<file path="config.mk">
export PLATFORM = ihp-sg13g2
export DESIGN_NAME = shift_pulse_seq_flat
export DESIGN_NICKNAME = d
export VERILOG_FILES = /design/src/rtl/shift_pulse_seq_if.sv /design/src/rtl/shift_pulse_seq.sv /design/src/flat_wrapper.sv
export SDC_FILE = /design/constraint.sdc
export NUM_CORES = 1
export LEC_CHECK = 0
export BUFFER_PORTS_ARGS = -buffer_cell sg13g2_buf_1
export CELL_PAD_IN_SITES_DETAIL_PLACEMENT = 2
export CELL_PAD_IN_SITES_GLOBAL_PLACEMENT = 2
export CORE_AREA = 18 18 82 85
export DETAILED_ROUTE_END_ITERATION = 6
export DIE_AREA = 0 0 100 103
export PLACE_DENSITY = 0.79
export SLEW_MARGIN = 10
export SYNTH_ARGS = -nofsm -noshare
export SYNTH_HDL_FRONTEND = slang
export SYNTH_SLANG_ARGS = --single-unit
</file>
<file path="constraint.sdc">
create_clock -name clk -period 0.8 [get_ports clk]
set_input_delay 0.08 -clock clk [delete_from_list [all_inputs] [get_ports clk]]
set_output_delay 0.08 -clock clk [all_outputs]
set_load 0.01 [all_outputs]
</file>
<file path="src/rtl/shift_pulse_seq_if.sv">
// Control and status bundle for shift_pulse_seq.
// The master drives the requests and the pacing tick; the slave returns the strobe and status.
interface shift_pulse_seq_if #(
  parameter int CNT_W = 4
);
  logic             load;
  logic             abort;
  logic             sample_en;
  logic             rshift;
  logic             busy;
  logic             done;
  logic [CNT_W-1:0] shift_count;
  logic [2:0]       st;

  modport master (
    output load, abort, sample_en,
    input  rshift, busy, done, shift_count, st
  );

  modport slave (
    input  load, abort, sample_en,
    output rshift, busy, done, shift_count, st
  );
endinterface

</file>
<file path="src/rtl/shift_pulse_seq.sv">
// Emits a train of NUM_SHIFTS one-cycle shift strobes, paced by sample_en, with
// an optional lead-in, inter-pulse gap, abort, done strobe and auto-reload.
module shift_pulse_seq #(
  parameter int NUM_SHIFTS   = 10,
  parameter int CNT_W        = 4,
  parameter int LEAD_SAMPLES = 0,
  parameter int GAP_SAMPLES  = 1,
  parameter int AUTO_RELOAD  = 0
) (
  input  logic             clk,
  input  logic             rst_n,
  shift_pulse_seq_if.slave bus
);

  typedef enum logic [2:0] {
    IDLE  = 3'd0,
    LEAD  = 3'd1,
    SHIFT = 3'd2,
    GAP   = 3'd3,
    DONE  = 3'd4
  } state_e;

  // A frame begins in LEAD only when there is a lead-in to swallow.
  localparam state_e           START_ST  = (LEAD_SAMPLES > 0) ? LEAD : SHIFT;
  localparam logic [3:0]       LEAD_LAST = 4'((LEAD_SAMPLES > 0) ? LEAD_SAMPLES - 1 : 0);
  localparam logic [3:0]       GAP_LAST  = 4'((GAP_SAMPLES  > 0) ? GAP_SAMPLES  - 1 : 0);
  localparam logic [CNT_W-1:0] NUM_C     = CNT_W'(NUM_SHIFTS);

  state_e           state_q, state_d;
  logic [3:0]       smp_q, smp_d;
  logic [CNT_W-1:0] cnt_q, cnt_d;
  logic [CNT_W-1:0] cnt_inc;
  logic             rshift_c, done_c;

  always_ff @(posedge clk or negedge rst_n) begin
    if (!rst_n) begin
      state_q <= IDLE;
      smp_q   <= '0;
      cnt_q   <= '0;
    end else begin
      state_q <= state_d;
      smp_q   <= smp_d;
      cnt_q   <= cnt_d;
    end
  end

  assign cnt_inc = cnt_q + 1'b1;

  always_comb begin
    state_d  = state_q;
    smp_d    = smp_q;
    cnt_d    = cnt_q;
    rshift_c = 1'b0;
    done_c   = 1'b0;
    if (bus.abort) begin
      // Abort wins over load, sample_en and the done strobe.
      state_d = IDLE;
      smp_d   = '0;
      cnt_d   = '0;
    end else begin
      case (state_q)
        IDLE: begin
          if (bus.load) begin
            state_d = START_ST;
            smp_d   = '0;
            cnt_d   = '0;
          end
        end
        LEAD: begin
          if (bus.sample_en) begin
            if (smp_q == LEAD_LAST) begin
              state_d = SHIFT;
              smp_d   = '0;
            end else begin
              smp_d = smp_q + 4'd1;
            end
          end
        end
        SHIFT: begin
          if (bus.sample_en) begin
            rshift_c = 1'b1;
            cnt_d    = cnt_inc;
            if (cnt_inc == NUM_C)   state_d = DONE;
            else if (GAP_SAMPLES > 0) state_d = GAP;
          end
        end
        GAP: begin
          if (bus.sample_en) begin
            if (smp_q == GAP_LAST) begin
              state_d = SHIFT;
              smp_d   = '0;
            end else begin
              smp_d = smp_q + 4'd1;
            end
          end
        end
        DONE: begin
          done_c = 1'b1;
          if (AUTO_RELOAD != 0) begin
            state_d = START_ST;
            smp_d   = '0;
            cnt_d   = '0;
          end else begin
            state_d = IDLE;
          end
        end
        default: begin
          state_d = IDLE;
          smp_d   = '0;
        end
      endcase
    end
  end

  assign bus.rshift      = rshift_c;
  assign bus.done        = done_c;
  assign bus.busy        = (state_q == LEAD) || (state_q == SHIFT) ||
                           (state_q == GAP)  || (state_q == DONE);
  assign bus.shift_count = cnt_q;
  assign bus.st          = state_q;

endmodule

</file>
<file path="src/flat_wrapper.sv">
// flat-port wrapper written by rule: the top's interface ports become plain ports
module shift_pulse_seq_flat 
#(
  parameter int NUM_SHIFTS   = 10,
  parameter int CNT_W        = 4,
  parameter int LEAD_SAMPLES = 0,
  parameter int GAP_SAMPLES  = 1,
  parameter int AUTO_RELOAD  = 0
)
  (clk, rst_n, bus_load, bus_abort, bus_sample_en, bus_rshift, bus_busy, bus_done, bus_shift_count, bus_st);
  shift_pulse_seq_if #(.CNT_W(CNT_W)) bus_i ();
  input  logic clk;
  input  logic rst_n;
  input wire logic [$bits(bus_i.load)-1:0] bus_load;
  input wire logic [$bits(bus_i.abort)-1:0] bus_abort;
  input wire logic [$bits(bus_i.sample_en)-1:0] bus_sample_en;
  output wire logic [$bits(bus_i.rshift)-1:0] bus_rshift;
  output wire logic [$bits(bus_i.busy)-1:0] bus_busy;
  output wire logic [$bits(bus_i.done)-1:0] bus_done;
  output wire logic [$bits(bus_i.shift_count)-1:0] bus_shift_count;
  output wire logic [$bits(bus_i.st)-1:0] bus_st;
  assign bus_i.load = bus_load;
  assign bus_i.abort = bus_abort;
  assign bus_i.sample_en = bus_sample_en;
  assign bus_rshift = bus_i.rshift;
  assign bus_busy = bus_i.busy;
  assign bus_done = bus_i.done;
  assign bus_shift_count = bus_i.shift_count;
  assign bus_st = bus_i.st;
  shift_pulse_seq #(.NUM_SHIFTS(NUM_SHIFTS), .CNT_W(CNT_W), .LEAD_SAMPLES(LEAD_SAMPLES), .GAP_SAMPLES(GAP_SAMPLES), .AUTO_RELOAD(AUTO_RELOAD)) u_core (.clk(clk), .rst_n(rst_n), .bus(bus_i));
endmodule
</file>
---- Yosys cells after proc, flatten, opt, wreduce, memory -nomap -nowiden ----
Cells that the tools add are included.
storage, ports and cells
  word-level logic and storage cells ...... 46
  latch bits .............................. 0
  bits in read-only memories .............. 0
  memories ................................ 0
  register bits ........................... 11
  bits of input ports ..................... 5
  bits in writable memories ............... 0
cells by class
  div/mod/pow operators ................... 0
  bitwise logic cells ..................... 0
  order comparisons ....................... 0
  equal/unequal tests ..................... 10
  reduce and logical (&&, ||, !) cells .... 11
  mux-type cells .......................... 20
  shifts and indexed selects .............. 0
  add/sub/neg operators ................... 2
  $mul .................................... 0
operators by type and width
  cell                 number
  $mux 4               6
  $mux 3               6
  $pmux 4 s3           1
  $pmux 3 s3           1
  $add 4x1->4 const B  2
  $pmux 4 s2           1
  $eq 3x2->1 const B   2
  $ne 3x1->1 const B   2
  $ne 3x3->1 const B   2
  $reduce_and 3->1     2
  $mux 1               5
  $eq 4x4->1 const B   1
  $logic_not 4->1      1
  $reduce_and 4->1     1
  $reduce_or 2->1      2
  $eq 3x1->1 const B   1
  $eq 3x3->1 const B   1
  $logic_not 3->1      1
  $logic_or 1x1->1     3
  $reduce_bool 3->1    1
  $ne 2x1->1 const B   1

---- Depth between registers and ports, before layout ----
Gate-level depths: netlist (run 1).
  depth after elaboration ................. 6
  mapped depth ............................ 5

---- Worst setup path after synthesis (run 1) ----
Ideal clock, no wire load.
  kind .................................... reg2reg
  start ................................... register u_core.state_q[2], in the netlist u_core.bus.st[2]
  end ..................................... register u_core.smp_q[3]
  setup time .............................. 0.126 ns
  path slack .............................. -0.099 ns
  clock period less this slack ............ 0.899 ns
  buffers on the path ..................... 0
  data arrival time ....................... 0.773 ns
  stages on the path, launching flop included .. 5
  cell sequence ........................... dfrbpq_1 or2_1 a221oi_1 nand2b_1 nand3_1
on the way
  word-level cells in the longest chain between the ends .. 4
  elaborated cells between the ends (all ways) .. 13
  classes of those cells .................. eq/ne (7); mux (2); reduce/logical (4)
ends and longest elaborated chain
  element                                                             line                   source
  start, declared                                                     shift_pulse_seq.sv:29  state_e state_q, state_d;
  start signal, assigned                                              shift_pulse_seq.sv:41  state_q <= state_d;
  $eq 3x2->1 (tied with other cells)                                  shift_pulse_seq.sv:61  case (state_q)
  $reduce_or 2->1 (no source line)                                    n/a
  $ne 3x1->1 (no source line) (tied with other cells)                 n/a
  $reduce_and 3->1 (no source line) / $mux 4 (equally long branches)  n/a
  end signal, assigned                                                shift_pulse_seq.sv:42  smp_q <= smp_d;
  end, declared                                                       shift_pulse_seq.sv:30  logic [3:0] smp_q, smp_d;
Several ways; a longest one is shown, not always the timed one.
A chain may end at the register's enable or synchronous reset.

---- Worst setup path in the final report (run 1) ----
  start ................................... register u_core.state_q[1], in the netlist u_core.bus.st[1]
  end ..................................... register u_core.cnt_q[1], in the netlist u_core.bus.shift_count[1]
on the way
  word-level cells in the longest chain between the ends .. 3
  elaborated cells between the ends (all ways) .. 8
  classes of those cells .................. eq/ne (3); mux (2); reduce/logical (3)
ends and longest elaborated chain
  element                                                             line                   source
  $eq 3x2->1 / $logic_not 3->1 (equally long branches)                shift_pulse_seq.sv:61
  $ne 3x3->1 (no source line) (tied with other cells)                 n/a
  $reduce_and 3->1 (no source line) / $mux 4 (equally long branches)  n/a
  end signal, assigned                                                shift_pulse_seq.sv:43  cnt_q <= cnt_d;
  end, declared                                                       shift_pulse_seq.sv:31  logic [CNT_W-1:0] cnt_q, cnt_d;
Several ways; a longest one is shown, not always the timed one.

==> impl_summary.txt, run 1 <==
----------------------------------------------------
[Outcome]
  Run status ... finished with violations
  Violated checks ... negative setup slack

[Critical path]
  CP required ... 0.84 ns
  Critical Path AT ... 1.02 ns
  Reg-to-reg startpoint ... u_core.bus.st[1]$_DFFE_PN0P_
  Timing startpoint of the critical path ... u_core.bus.st[1]$_DFFE_PN0P_
  Critical path capture point type ... flop
  Critical path fanouts, max ... 5
  Sort of element at the start of the critical path ... flop
  Endpoint of the worst register-to-register path ... u_core.bus.shift_count[1]$_DFFE_PN0P_
  WS Path Type ... flop to flop
  Worst r2r path cells ... 6
  Internal reg-to-reg setup slack ... -0.18 ns

[Placed design]
  DP HPWL ... 2.61 mm
  Total of buffers placed on input and output ports ... 14
  Placed cell areas ... 0.00150 sq mm
  GPL Wtd Cong ... 0.485

[Drt]
  Count of TritonRoute iterations in the first routing pass ... 4
  Vias post-DR ... 790
  Number of DRC violations after detailed-routing iteration 0 ... 24
  Ratio of routed vias to standard cells ... 5.72
  Total routed wirelength ... 3.89 mm
  WL/cell ... 28.2 um
  Count of nets left with antenna violations after detail routing ... 0
  Remaining design rule violation count ... 0

[Worst hold path]
  Kind of path behind the tightest hold check ... input port to async pin

[GRT]
  Largest net degree at the start of global routing ... 8
  First-pass GRT wire length ... 5.98 mm
  Vias in the first global route ... 865
  Number of antenna violations at the first check in global routing ... 0
  Tot GR Track Use ... 5.40%
  Total congestion overflow ... 0

[Yosys]
  Synthesized instance count ... 79
  Most frequently used flop master after synthesis ... sg13g2_dfrbpq_1
  Most area-hungry cell type in the Yosys netlist ... sg13g2_dfrbpq_1
  Net Count, Synth ... 84
  Mapped Area ... 0.00120 sq mm
  Leading post-synthesis cells by cell area ... sg13g2_dfrbpq_1 (45%), sg13g2_nand2b_1 (6.1%), sg13g2_a21o_1 (5.3%)
  Share of Yosys cell area claimed by the top area cell type ... 45.0%
  Warning count from the yosys run ... 1
  Synth Register Bits ... 11
  Distinct cell type count of the synthesized netlist ... 22
  Average footprint of a synthesized cell ... 15.2 sq um
  Share of the yosys chip area belonging to registers ... 45.0%

[Final layout]
  Cell area after layout ... 0.00174 sq mm
  Area overhead of the layout relative to synthesis ... 45.5%
  N_diodes ... 0
  Layout net count ... 144
  Sequential standard cell area ... 548 sq um
  Area used by multi-input combinational logic ... 666 sq um
  Layout Utilization ... 42.8%
  Number of inserted filler cells in the final layout ... 294
  Share of cells above drive strength 1 ... 29.7%

[Clocking]
  Number of buffers inserted for hold repair after clock tree synthesis ... 0
  Clock tree root buffer cell ... sg13g2_buf_2
  Longest Clk Path Bufs ... 2
  Number of buffers created by CTS ... 3
  TritonCTS clock tree ... built
  Clock sinks ... 11
  Clk Latency, worst-skew pair ... 0.17 ns
  Clock transition at the registers of the reported paths ... 0.07 ns
  Level count of the clock H-tree ... 1

[Timing]
  Final period demand of the worst path ... 0.981 ns
  Final hold vios ... 0
  RSZ-0062 raised after global routing ... yes
  Clk_skew ... 0.000740 ns
  Number of max-fanout violations in the final report ... 0
  Final worst setup slack ... -0.181 ns
  Number of setup violations in the final report ... 14
  Maximum clock frequency ... 1020 MHz
  Share of the clock period used by the worst path after layout ... 123%
  Number of pins with negative max-slew slack in the final report ... 0
  Worst rel slew slack ... 94.0%
  Actual slew at the worst max-slew pin ... 0.152 ns
  Final hold slack ... 0.179 ns

[Die]
  Initial cell density of the core ... 29.4%
  Height of the chip ... 103 um
  Number of well-tap cells placed ... 0
  Horizontal extent of the die ... 100 um
  Std-Cell Core Area ... 0.00407 sq mm
  Floorplan die area ... 0.0103 sq mm
  Total number of placement rows ... 17
  # IOs ... 15

[Power and ir drop]
  Leakage Power ... 149 nW
  Power Dens Cells ... 658 mW/mm^2
  Peak VDD IR ... 5.79 mV

[Run]
  Max Cap Viol ... 0

----------------------------------------------------
## flip-flops by register name, indices dropped and copies added (netlist names)
register	cells
u_core.bus.shift_count	4
u_core.bus.st	3
u_core.smp_q	4
## worst max-delay path, cell delays in order, from the launching register on
cell and delay, ns:
sg13g2_dfrbpq_2 0.22, sg13g2_buf_4 0.11, sg13g2_mux2_1 0.17, sg13g2_a21oi_2 0.12
sg13g2_buf_1 0.11, sg13g2_o21ai_1 0.07, sg13g2_o21ai_1 0.06
## layer usage
metal   wire length (um)  track usage [%]  share of wire [%]  up-vias
Metal5                 0                0                  0        -
Metal4                55                0                1.4        0
Metal3              1420             7.48                 36        9
Metal2              2410             14.8                 62      375
Metal1                 -                -                  -      406
## per-stage QoR
| stage | std cells | total power [W] | worst slack [ns] | setup TNS (ns) |
|---|---|---|---|---|
| 6_report | 138 | 0.00115 | -0.181 | -1.46 |
| 5_1_grt | 138 | 0.00118 | -0.234 | -2.34 |
| 4_1_cts | 131 | 0.00112 | -0.139 | -1.30 |
| 3_5_place_dp | 120 | 0.000909 | -0.0836 | -0.513 |
| 3_3_place_gp | 120 | 0.000902 | -0.0496 | -0.229 |
| 2_1_floorplan | 79 | 0.000843 | -0.0600 | -0.179 |
## layout make-up
cell class	count	share of cell area [%]
sequential	11	31.5
clock inverter	1	0.313
clock buffer	3	1.56
inverter	4	1.56
timing repair buffer	57	26.9
multi-input combinational	62	38.2
## cells in the mapped netlist (2+ instances only)
master	instances
sg13g2_a21o_1	5
sg13g2_a21oi_1	3
sg13g2_dfrbpq_1	11
sg13g2_inv_1	4
sg13g2_nand2_1	5
sg13g2_nand2b_1	8
sg13g2_nand3_1	6
sg13g2_nand4_1	2
sg13g2_nor2_1	4
sg13g2_nor2b_1	3
sg13g2_nor3_1	7
sg13g2_nor4_1	4
sg13g2_o21ai_1	7
sg13g2_or2_1	2
## power by group
group / total (W) / internal, W / switching (W)
sequential: 0.000758 / 0.000750 / 0.00000814
clock: 0.000211 / 0.0000793 / 0.000132
combinational: 0.000177 / 0.0000843 / 0.0000923
## cells by family (layout without fill, tap and decap cells)
kind of cell    count (synthesis)  count (layout)  share of synthesized area (%)
compound gates                 16              16                           14.1
xor+xnor                        1               1                           1.21
buf+inv                         6              65                           5.00
flops                          11              11                           45.0
mux                             1               1                           1.52
simple gates                   44              44                           33.2
## worst max path at each step
| stage | slack, ns | depth (start not counted) | to |
|---|---|---|---|
| after floorplan | -0.06 | 4 | u_core.smp_q[3]$_DFFE_PN0P_ |
| after global placement | -0.05 | 5 | u_core.smp_q[3]$_DFFE_PN0P_ |
| after detailed placement | -0.08 | 5 | u_core.bus.shift_count[3]$_DFFE_PN0P_ |
| after CTS | -0.14 | 6 | u_core.smp_q[3]$_DFFE_PN0P_ |
| after global routing | -0.23 | 6 | u_core.bus.shift_count[1]$_DFFE_PN0P_ |
| final | -0.18 | 6 | u_core.bus.shift_count[1]$_DFFE_PN0P_ |
## placed cells by master, fill, tap and decap left out, types with 2 or more instances in the layout
master / instances
sg13g2_a21o_1: 5
sg13g2_a21oi_2: 2
sg13g2_buf_1: 41
sg13g2_buf_2: 16
sg13g2_buf_4: 2
sg13g2_dfrbpq_1: 6
sg13g2_dfrbpq_2: 5
sg13g2_inv_1: 2
sg13g2_inv_2: 3
sg13g2_nand2_1: 4
sg13g2_nand2b_1: 6
sg13g2_nand2b_2: 2
sg13g2_nand3_1: 6
sg13g2_nand4_1: 2
sg13g2_nor2_1: 2
sg13g2_nor2_2: 3
sg13g2_nor2b_1: 2
sg13g2_nor3_1: 6
sg13g2_nor4_1: 2
sg13g2_nor4_2: 2
sg13g2_o21ai_1: 7
sg13g2_or2_2: 2
## what timing repair did
item,CTS,global route
pin swaps,8,7
setup endpoints to repair,14,16
gates resized for setup,13,17
setup buffers,8,8
hold endpoints to repair,0,0
(Power assumes the default switching activity.)
==> run 2: changes to the inputs <==
--- a/config.mk
+++ b/config.mk
@@ -6,12 +6,13 @@
 export NUM_CORES = 1
 export LEC_CHECK = 0
 export BUFFER_PORTS_ARGS = -buffer_cell sg13g2_buf_1
-export CELL_PAD_IN_SITES_DETAIL_PLACEMENT = 2
-export CELL_PAD_IN_SITES_GLOBAL_PLACEMENT = 2
-export CORE_AREA = 18 18 82 85
+export CAP_MARGIN = 5
+export CELL_PAD_IN_SITES_DETAIL_PLACEMENT = 1
+export CELL_PAD_IN_SITES_GLOBAL_PLACEMENT = 1
+export CORE_AREA = 18 18 81 84
 export DETAILED_ROUTE_END_ITERATION = 6
-export DIE_AREA = 0 0 100 103
-export PLACE_DENSITY = 0.79
+export DIE_AREA = 0 0 99 102
+export PLACE_DENSITY = 0.69
 export SLEW_MARGIN = 10
 export SYNTH_ARGS = -nofsm -noshare
 export SYNTH_HDL_FRONTEND = slang
==> run 2 against run 1 <==
Net effect:
- the run still ends with negative setup slack unresolved
- wire length shrank 10%
- register-to-register slack better by 0.04 ns
- clock power is essentially flat
- core utilization up 2.3 points
- sequential power about the same
- critical path depth unchanged
- die area shrank 2.0%
- first-iteration DRC count grew 4.2%
- flip-flop and latch count did not move
- sequential share of layout area decreased by 1.3 points
- via count down 2.0%
- clock-buffer cell count stayed put
- largest cell class unchanged
- highest routed layer unchanged
==> impl_summary.txt, run 2 (synthesized netlist as in run 1, its figures left out) <==
----------------------------------------------------
[Placed design]
  Total of buffers placed on input and output ports ... 14 (unchanged)
  Placed cell count ... 121 (+0.83%)
  DP HPWL ... 2.23 mm (-15%)
  GPL Wtd Cong ... 0.499 (+3.0%)

[Timing]
  Actual slew at the worst max-slew pin ... 0.157 ns (+0.00546 ns)
  RSZ-0062 raised after global routing ... yes
  Final hold slack ... 0.175 ns (-0.00393 ns)
  Final period demand of the worst path ... 0.944 ns (-0.0376 ns)
  Number of setup violations in the final report ... 14 (unchanged)
  Worst rel slew slack ... 93.7% (-0.22 points)
  Final hold vios ... 0 (unchanged)
  Final worst setup slack ... -0.144 ns (+0.0376 ns)
  Number of max-fanout violations in the final report ... 0 (unchanged)
  Maximum clock frequency ... 1060 MHz (+4.0%)
  Clk_skew ... 0.00779 ns (+0.00705 ns)
  Number of pins with negative max-slew slack in the final report ... 0 (unchanged)
  Share of the clock period used by the worst path after layout ... 118% (-4.7 points)
  Sum Neg Setup Slack ... -1.28 ns (+0.173 ns)

[Clocking]
  Number of buffers created by CTS ... 3 (unchanged)
  TritonCTS clock tree ... built
  Clock tree root buffer cell ... sg13g2_buf_2
  Clock transition at the registers of the reported paths ... 0.08 ns (about the same)
  Clk Latency, worst-skew pair ... 0.18 ns (about the same)
  Longest Clk Path Bufs ... 2 (unchanged)
  Number of buffers inserted for hold repair after clock tree synthesis ... 0 (unchanged)
  Level count of the clock H-tree ... 1 (unchanged)
  Clock sinks ... 11 (unchanged)

[Critical path]
  Reg-to-reg startpoint ... u_core.bus.st[1]$_DFFE_PN0P_
  Timing startpoint of the critical path ... u_core.bus.st[1]$_DFFE_PN0P_
  Worst-path cell with the longest stage delay ... sg13g2_dfrbpq_2
  Cells along the critical path ... buf_8 -> mux2_1 -> a21oi_2 -> buf_2 -> nand2_2 -> o21ai_1
  Worst r2r path cells ... 6 (unchanged)
  Critical Path AT ... 0.99 ns (-0.03 ns)
  Critical path capture point type ... flop
  WS Path Type ... flop to flop
  Internal reg-to-reg setup slack ... -0.14 ns (+0.04 ns)
  Timing endpoint of the critical path ... u_core.bus.shift_count[0]$_DFFE_PN0P_
  Endpoint of the worst register-to-register path ... u_core.bus.shift_count[0]$_DFFE_PN0P_
  Stage delay of the slowest cell on the critical path ... 0.23 ns (about the same)
  CP required ... 0.84 ns (about the same)
  Critical path fanouts, max ... 5 (unchanged)
  Sort of element at the start of the critical path ... flop

[Drt]
  Total routed wirelength ... 3.49 mm (-10%)
  Number of DRC violations after detailed-routing iteration 0 ... 25 (+4.2%)
  Count of TritonRoute iterations in the first routing pass ... 4 (unchanged)
  Count of nets left with antenna violations after detail routing ... 0 (unchanged)
  Remaining design rule violation count ... 0 (unchanged)
  Ratio of routed vias to standard cells ... 5.69 (-0.58%)
  WL/cell ... 25.6 um (-8.9%)
  Vias post-DR ... 774 (-2.0%)

[Final layout]
  Post-Layout Cell Count ... 136 (-1.4%)
  Area overhead of the layout relative to synthesis ... 51.1%
  Most common cell after layout, fill and taps aside ... sg13g2_buf_1
  Share of cells above drive strength 1 ... 31.6% (+1.9 points)
  Layout net count ... 142 (-1.4%)
  N_diodes ... 0 (unchanged)
  Commonest cells after routing, fill and taps aside ... sg13g2_buf_1 (41), sg13g2_buf_2 (11), sg13g2_nand2b_1 (7), sg13g2_o21ai_1 (7), sg13g2_dfrbpq_1 (7)
  Number of inserted filler cells in the final layout ... 304 (+3.4%)

[GRT]
  First-pass GRT wire length ... 5.39 mm (-9.9%)
  Number of antenna violations at the first check in global routing ... 0 (unchanged)
  Largest net degree at the start of global routing ... 8 (unchanged)
  Total congestion overflow ... 0 (unchanged)
  Vias in the first global route ... 807 (-6.7%)
  Tot GR Track Use ... 4.91% (-0.49 points)

[Die]
  Height of the chip ... 102 um (-0.97%)
  Std-Cell Core Area ... 0.00401 sq mm (-1.5%)
  # IOs ... 15 (unchanged)
  Initial cell density of the core ... 29.9% (+0.45 points)
  Floorplan die area ... 0.0101 sq mm (-2.0%)
  Total number of placement rows ... 17 (unchanged)
  Horizontal extent of the die ... 99 um (-1.0%)
  Number of well-tap cells placed ... 0 (unchanged)

[Worst hold path]
  Kind of path behind the tightest hold check ... input port to async pin

[Power and ir drop]
  Peak VDD IR ... 5.85 mV (+0.99%)
  Power Dens Cells ... 638 mW/mm^2 (-3.0%)
  Leakage Power ... 133 nW (-11%)

[Outcome]
  Violated checks ... negative setup slack
  Run status ... finished with violations

[Run]
  Max Cap Viol ... 0 (unchanged)

----------------------------------------------------
-- run 2: cell type report --
| type | instances | area, sq um | share of cell area [%] |
|---|---|---|---|
| Timing Repair Buffer | 55 | 494 | 27.3 |
| Sequential cell | 11 | 546 | 30.2 |
| Inverter | 4 | 38.1 | 2.11 |
| Clock buffer | 3 | 27.2 | 1.50 |
| Clock inverter | 1 | 5.44 | 0.301 |
| Multi-Input combinational cell | 62 | 699 | 38.6 |
-- run 2: worst min-delay path by stage --
stage / start / end / slack (ns)
finish: rst_n / u_core.bus.st[1]$_DFFE_PN0P_ / 0.18
detailed placement: u_core.bus.shift_count[2]$_DFFE_PN0P_ / u_core.bus.shift_count[2]$_DFFE_PN0P_ / 0.34
CTS: rst_n / u_core.bus.st[1]$_DFFE_PN0P_ / 0.17
global route: rst_n / u_core.bus.st[2]$_DFFE_PN0P_ / 0.18
floorplan: rst_n / u_core.bus.shift_count[0]$_DFFE_PN0P_ / 0.18
global placement: u_core.bus.shift_count[1]$_DFFE_PN0P_ / u_core.bus.shift_count[1]$_DFFE_PN0P_ / 0.32
-- run 2: per-layer routing --
layer	vias to the layer above	track usage [%]	routed length, um
Metal5	-	0	0
Metal4	0	0	105
Metal3	19	6.84	1240
Metal2	351	13.5	2140
Metal1	404	-	-
-- run 2: critical path, delay by kind of cell (launching register included) --
family          cells  cell delay (ns)
simple gates        1             0.05
compound gates      2             0.18
flops               1             0.23
mux                 1             0.16
buf+inv             2             0.19
-- run 2: stage by stage --
step	area, sq um	worst slack (ns)	power, W	utilization [%]
2_1_floorplan	1210	-0.0600	0.000843	-
3_3_place_gp	1500	-0.0464	0.000904	37.5
3_5_place_dp	1500	-0.0649	0.000910	37.5
4_1_cts	1720	-0.128	0.00114	43.0
5_1_grt	1810	-0.202	0.00120	45.1
6_report	1810	-0.144	0.00115	45.1
-- run 2: power breakdown --
part | internal (W) | total, W | switching, W
logic | 0.0000926 | 0.000189 | 0.0000963
registers | 0.000750 | 0.000758 | 0.00000766
clock network | 0.0000791 | 0.000208 | 0.000129
-- run 2: what timing repair did --
item,4_1_cts,5_1_grt
setup buffers,12,2
pin swaps,7,13
gates resized for setup,21,15
setup endpoints to repair,14,16
==> run 3: changes to the inputs <==
--- a/config.mk
+++ b/config.mk
@@ -12,7 +12,7 @@
 export CORE_AREA = 18 18 81 84
 export DETAILED_ROUTE_END_ITERATION = 6
 export DIE_AREA = 0 0 99 102
-export PLACE_DENSITY = 0.69
+export PLACE_DENSITY = 0.67
 export SLEW_MARGIN = 10
 export SYNTH_ARGS = -nofsm -noshare
 export SYNTH_HDL_FRONTEND = slang
==> constraint.sdc (replaced) <==
create_clock -name clk -period 1.1 [get_ports clk]
set_input_delay 0.11 -clock clk [delete_from_list [all_inputs] [get_ports clk]]
set_output_delay 0.11 -clock clk [all_outputs]
set_load 0.01 [all_outputs]
==> run 3 against run 2 <==
Net effect:
- the run now ends clean
- highest routed layer unchanged
- via count is 17% lower
- final cell count is 24% lower
- first-iteration DRC count is 48% higher
- power is 33% lower
- setup slack better by 0.26 ns
- die area stayed put
- clock power is 30% lower
- clock skew hardly changed
- sequential power is 27% lower
- critical path depth is 1 lower
- largest power group unchanged
- core utilization is 11 points lower
==> impl_summary.txt, run 3 (synthesized netlist as in run 1, its figures left out) <==
----------------------------------------------------
[Clocking]
  TritonCTS clock tree ... built
  Level count of the clock H-tree ... 1 (unchanged)
  Number of buffers created by CTS ... 3 (unchanged)
  Number of buffers inserted for hold repair after clock tree synthesis ... 0 (unchanged)
  Clock tree root buffer cell ... sg13g2_buf_2
  Longest Clk Path Bufs ... 2 (unchanged)
  Clock transition at the registers of the reported paths ... 0.07 ns (about the same)
  Clock sinks ... 11 (unchanged)
  Clk Latency, worst-skew pair ... 0.17 ns (about the same)

[GRT]
  First-pass GRT wire length ... 4.26 mm (-21%)
  Total congestion overflow ... 0 (unchanged)
  Tot GR Track Use ... 3.82% (-1.1 points)
  Largest net degree at the start of global routing ... 9 (+1)
  Vias in the first global route ... 680 (-16%)
  Number of antenna violations at the first check in global routing ... 0 (unchanged)

[Placed design]
  DP HPWL ... 1.92 mm (-14%)
  Dpl ws ... 0.138 ns (+0.203 ns)
  GPL Wtd Cong ... 0.483 (-3.1%)
  Total of buffers placed on input and output ports ... 14 (unchanged)

[Final layout]
  Most common cell after layout, fill and taps aside ... sg13g2_buf_1
  N_diodes ... 0 (unchanged)
  Commonest cells after routing, fill and taps aside ... sg13g2_buf_1 (22), sg13g2_dfrbpq_1 (9), sg13g2_nand2b_1 (8)
  Area used by multi-input combinational logic ... 599 sq um (-14%)
  Sequential standard cell area ... 543 sq um (-0.66%)
  Share of cells above drive strength 1 ... 6.80% (-25 points)
  Layout net count ... 109 (-23%)
  Area overhead of the layout relative to synthesis ... 13.2%
  Number of inserted filler cells in the final layout ... 308 (+1.3%)
  Layout Utilization ... 33.8% (-11 points)

[Timing]
  Actual slew at the worst max-slew pin ... 0.228 ns (+0.0711 ns)
  Share of the clock period used by the worst path after layout ... 89.1% (-29 points)
  Number of pins with negative max-slew slack in the final report ... 0 (unchanged)
  Final worst setup slack ... 0.120 ns (+0.264 ns)
  RSZ-0062 raised after global routing ... no
  Number of max-fanout violations in the final report ... 0 (unchanged)
  Final hold vios ... 0 (unchanged)
  Clk_skew ... 0.00746 ns (-0.000333 ns)
  Number of setup violations in the final report ... 0 (-14)
  Final period demand of the worst path ... 0.980 ns (+0.0359 ns)
  Sum Neg Setup Slack ... 0 ns (+1.28 ns)
  Final hold slack ... 0.211 ns (+0.0360 ns)
  Worst rel slew slack ... 90.9% (-2.8 points)
  Maximum clock frequency ... 1020 MHz (-3.7%)

[Die]
  Number of well-tap cells placed ... 0 (unchanged)
  # IOs ... 15 (unchanged)
  Floorplan die area ... 0.0101 sq mm (unchanged)
  Initial cell density of the core ... 29.9% (unchanged)
  Horizontal extent of the die ... 99 um (unchanged)
  Std-Cell Core Area ... 0.00401 sq mm (unchanged)
  Height of the chip ... 102 um (unchanged)
  Total number of placement rows ... 17 (unchanged)

[Drt]
  Remaining design rule violation count ... 0 (unchanged)
  Ratio of routed vias to standard cells ... 6.20 (+9.0%)
  Count of nets left with antenna violations after detail routing ... 0 (unchanged)
  Vias post-DR ... 639 (-17%)
  Count of TritonRoute iterations in the first routing pass ... 4 (unchanged)
  Number of DRC violations after detailed-routing iteration 0 ... 37 (+48%)
  WL/cell ... 23.9 um (-7.0%)
  Total routed wirelength ... 2.46 mm (-30%)

[Critical path]
  Sort of element at the start of the critical path ... flop
  Stage delay of the slowest cell on the critical path ... 0.23 ns (about the same)
  CP required ... 1.16 ns (+0.32 ns)
  WS Path Type ... flop to flop
  Cells along the critical path ... or2_1 -> buf_1 -> nor4_1 -> nand2b_1 -> nand3_1
  Critical path capture point type ... flop
  Critical path fanouts, max ... 7 (+2)
  Worst-path cell with the longest stage delay ... sg13g2_dfrbpq_2
  Critical Path AT ... 1.04 ns (+0.05 ns)

[Power and ir drop]
  Share of power burned in the clock network ... 18.8% (+0.8 points)
  Leakage Power ... 158 nW (+19%)
  Final total power ... 0.000771 W (-33%)
  Share of total power in sequential cells ... 71.9% (+6.3 points)
  Switch Pwr ... 0.000137 W (-41%)
  Power Dens Cells ... 569 mW/mm^2 (-11%)
  Gate power share ... 9.4% (-7.0 points)
  Switching power as a share of total power ... 17.8% (-2.4 points)
  Peak VDD IR ... 3.55 mV (-39%)
  Int Pwr ... 0.000634 W (-31%)

[Run]
  Max Cap Viol ... 0 (unchanged)

[Outcome]
  Run status ... completed

[Worst hold path]
  Kind of path behind the tightest hold check ... input port to flop

----------------------------------------------------
run 3: path summary, 6_finish.rpt:
path / start / end / slack (ns) / depth (start not counted)
worst max-delay path: u_core.bus.st[2]$_DFFE_PN0P_ / u_core.smp_q[3]$_DFFE_PN0P_ / 0.12 / 5
worst min-delay path: bus_sample_en / u_core.smp_q[1]$_DFFE_PN0P_ / 0.21 / 3
worst max register to register: u_core.bus.st[2]$_DFFE_PN0P_ / u_core.smp_q[3]$_DFFE_PN0P_ / 0.12 / 5
worst min register to register: u_core.smp_q[2]$_DFFE_PN0P_ / u_core.smp_q[2]$_DFFE_PN0P_ / 0.34 / 2
max in group asynchronous: rst_n / u_core.smp_q[0]$_DFFE_PN0P_ / 0.63 / 2
min in group asynchronous: rst_n / u_core.bus.st[2]$_DFFE_PN0P_ / 0.27 / 1
run 3: layout make-up:
cell class,instances,area share (%)
clock buffer,3,2.01
clock inverter,1,0.402
inverter,4,1.61
multi-input combinational,62,44.2
sequential,11,40.0
timing repair buffer,22,11.8
run 3: metrics by stage:
stage	area, sq um	cells
after floorplan	1200	79
after global placement	1300	97
after detailed placement	1300	97
after CTS	1340	101
after global routing	1360	103
final	1360	103
run 3: power by group through the flow:
| stage | Combinational, W | Sequential (W) | Clock (W) |
|---|---|---|---|
| after global routing | 0.0000830 | 0.000553 | 0.000168 |
| after floorplan | 0.0000468 | 0.000563 | 0 |
| after detailed placement | 0.0000724 | 0.000564 | 0 |
| after CTS | 0.0000727 | 0.000552 | 0.000151 |
| after global placement | 0.0000712 | 0.000563 | 0 |
| final | 0.0000725 | 0.000554 | 0.000145 |
run 3: worst max-delay path, delay by kind of cell, from the launching register on:
family / cells / cell delay (ns)
simple gates: 4 / 0.52
flops: 1 / 0.23
buf+inv: 1 / 0.12
run 3: layer usage:
| layer | track usage, % | up-vias | routed length [um] |
|---|---|---|---|
| Metal4 | 0 | 0 | 81 |
| Metal1 | - | 333 | - |
| Metal2 | 9.73 | 294 | 1280 |
| Metal3 | 5.91 | 12 | 1100 |
| Metal5 | 0 | - | 0 |
run 3: what timing repair did:
action | in CTS | in global routing
gates resized for setup | 0 | 2
setup buffers | 0 | 2
setup endpoints to repair | 0 | 2
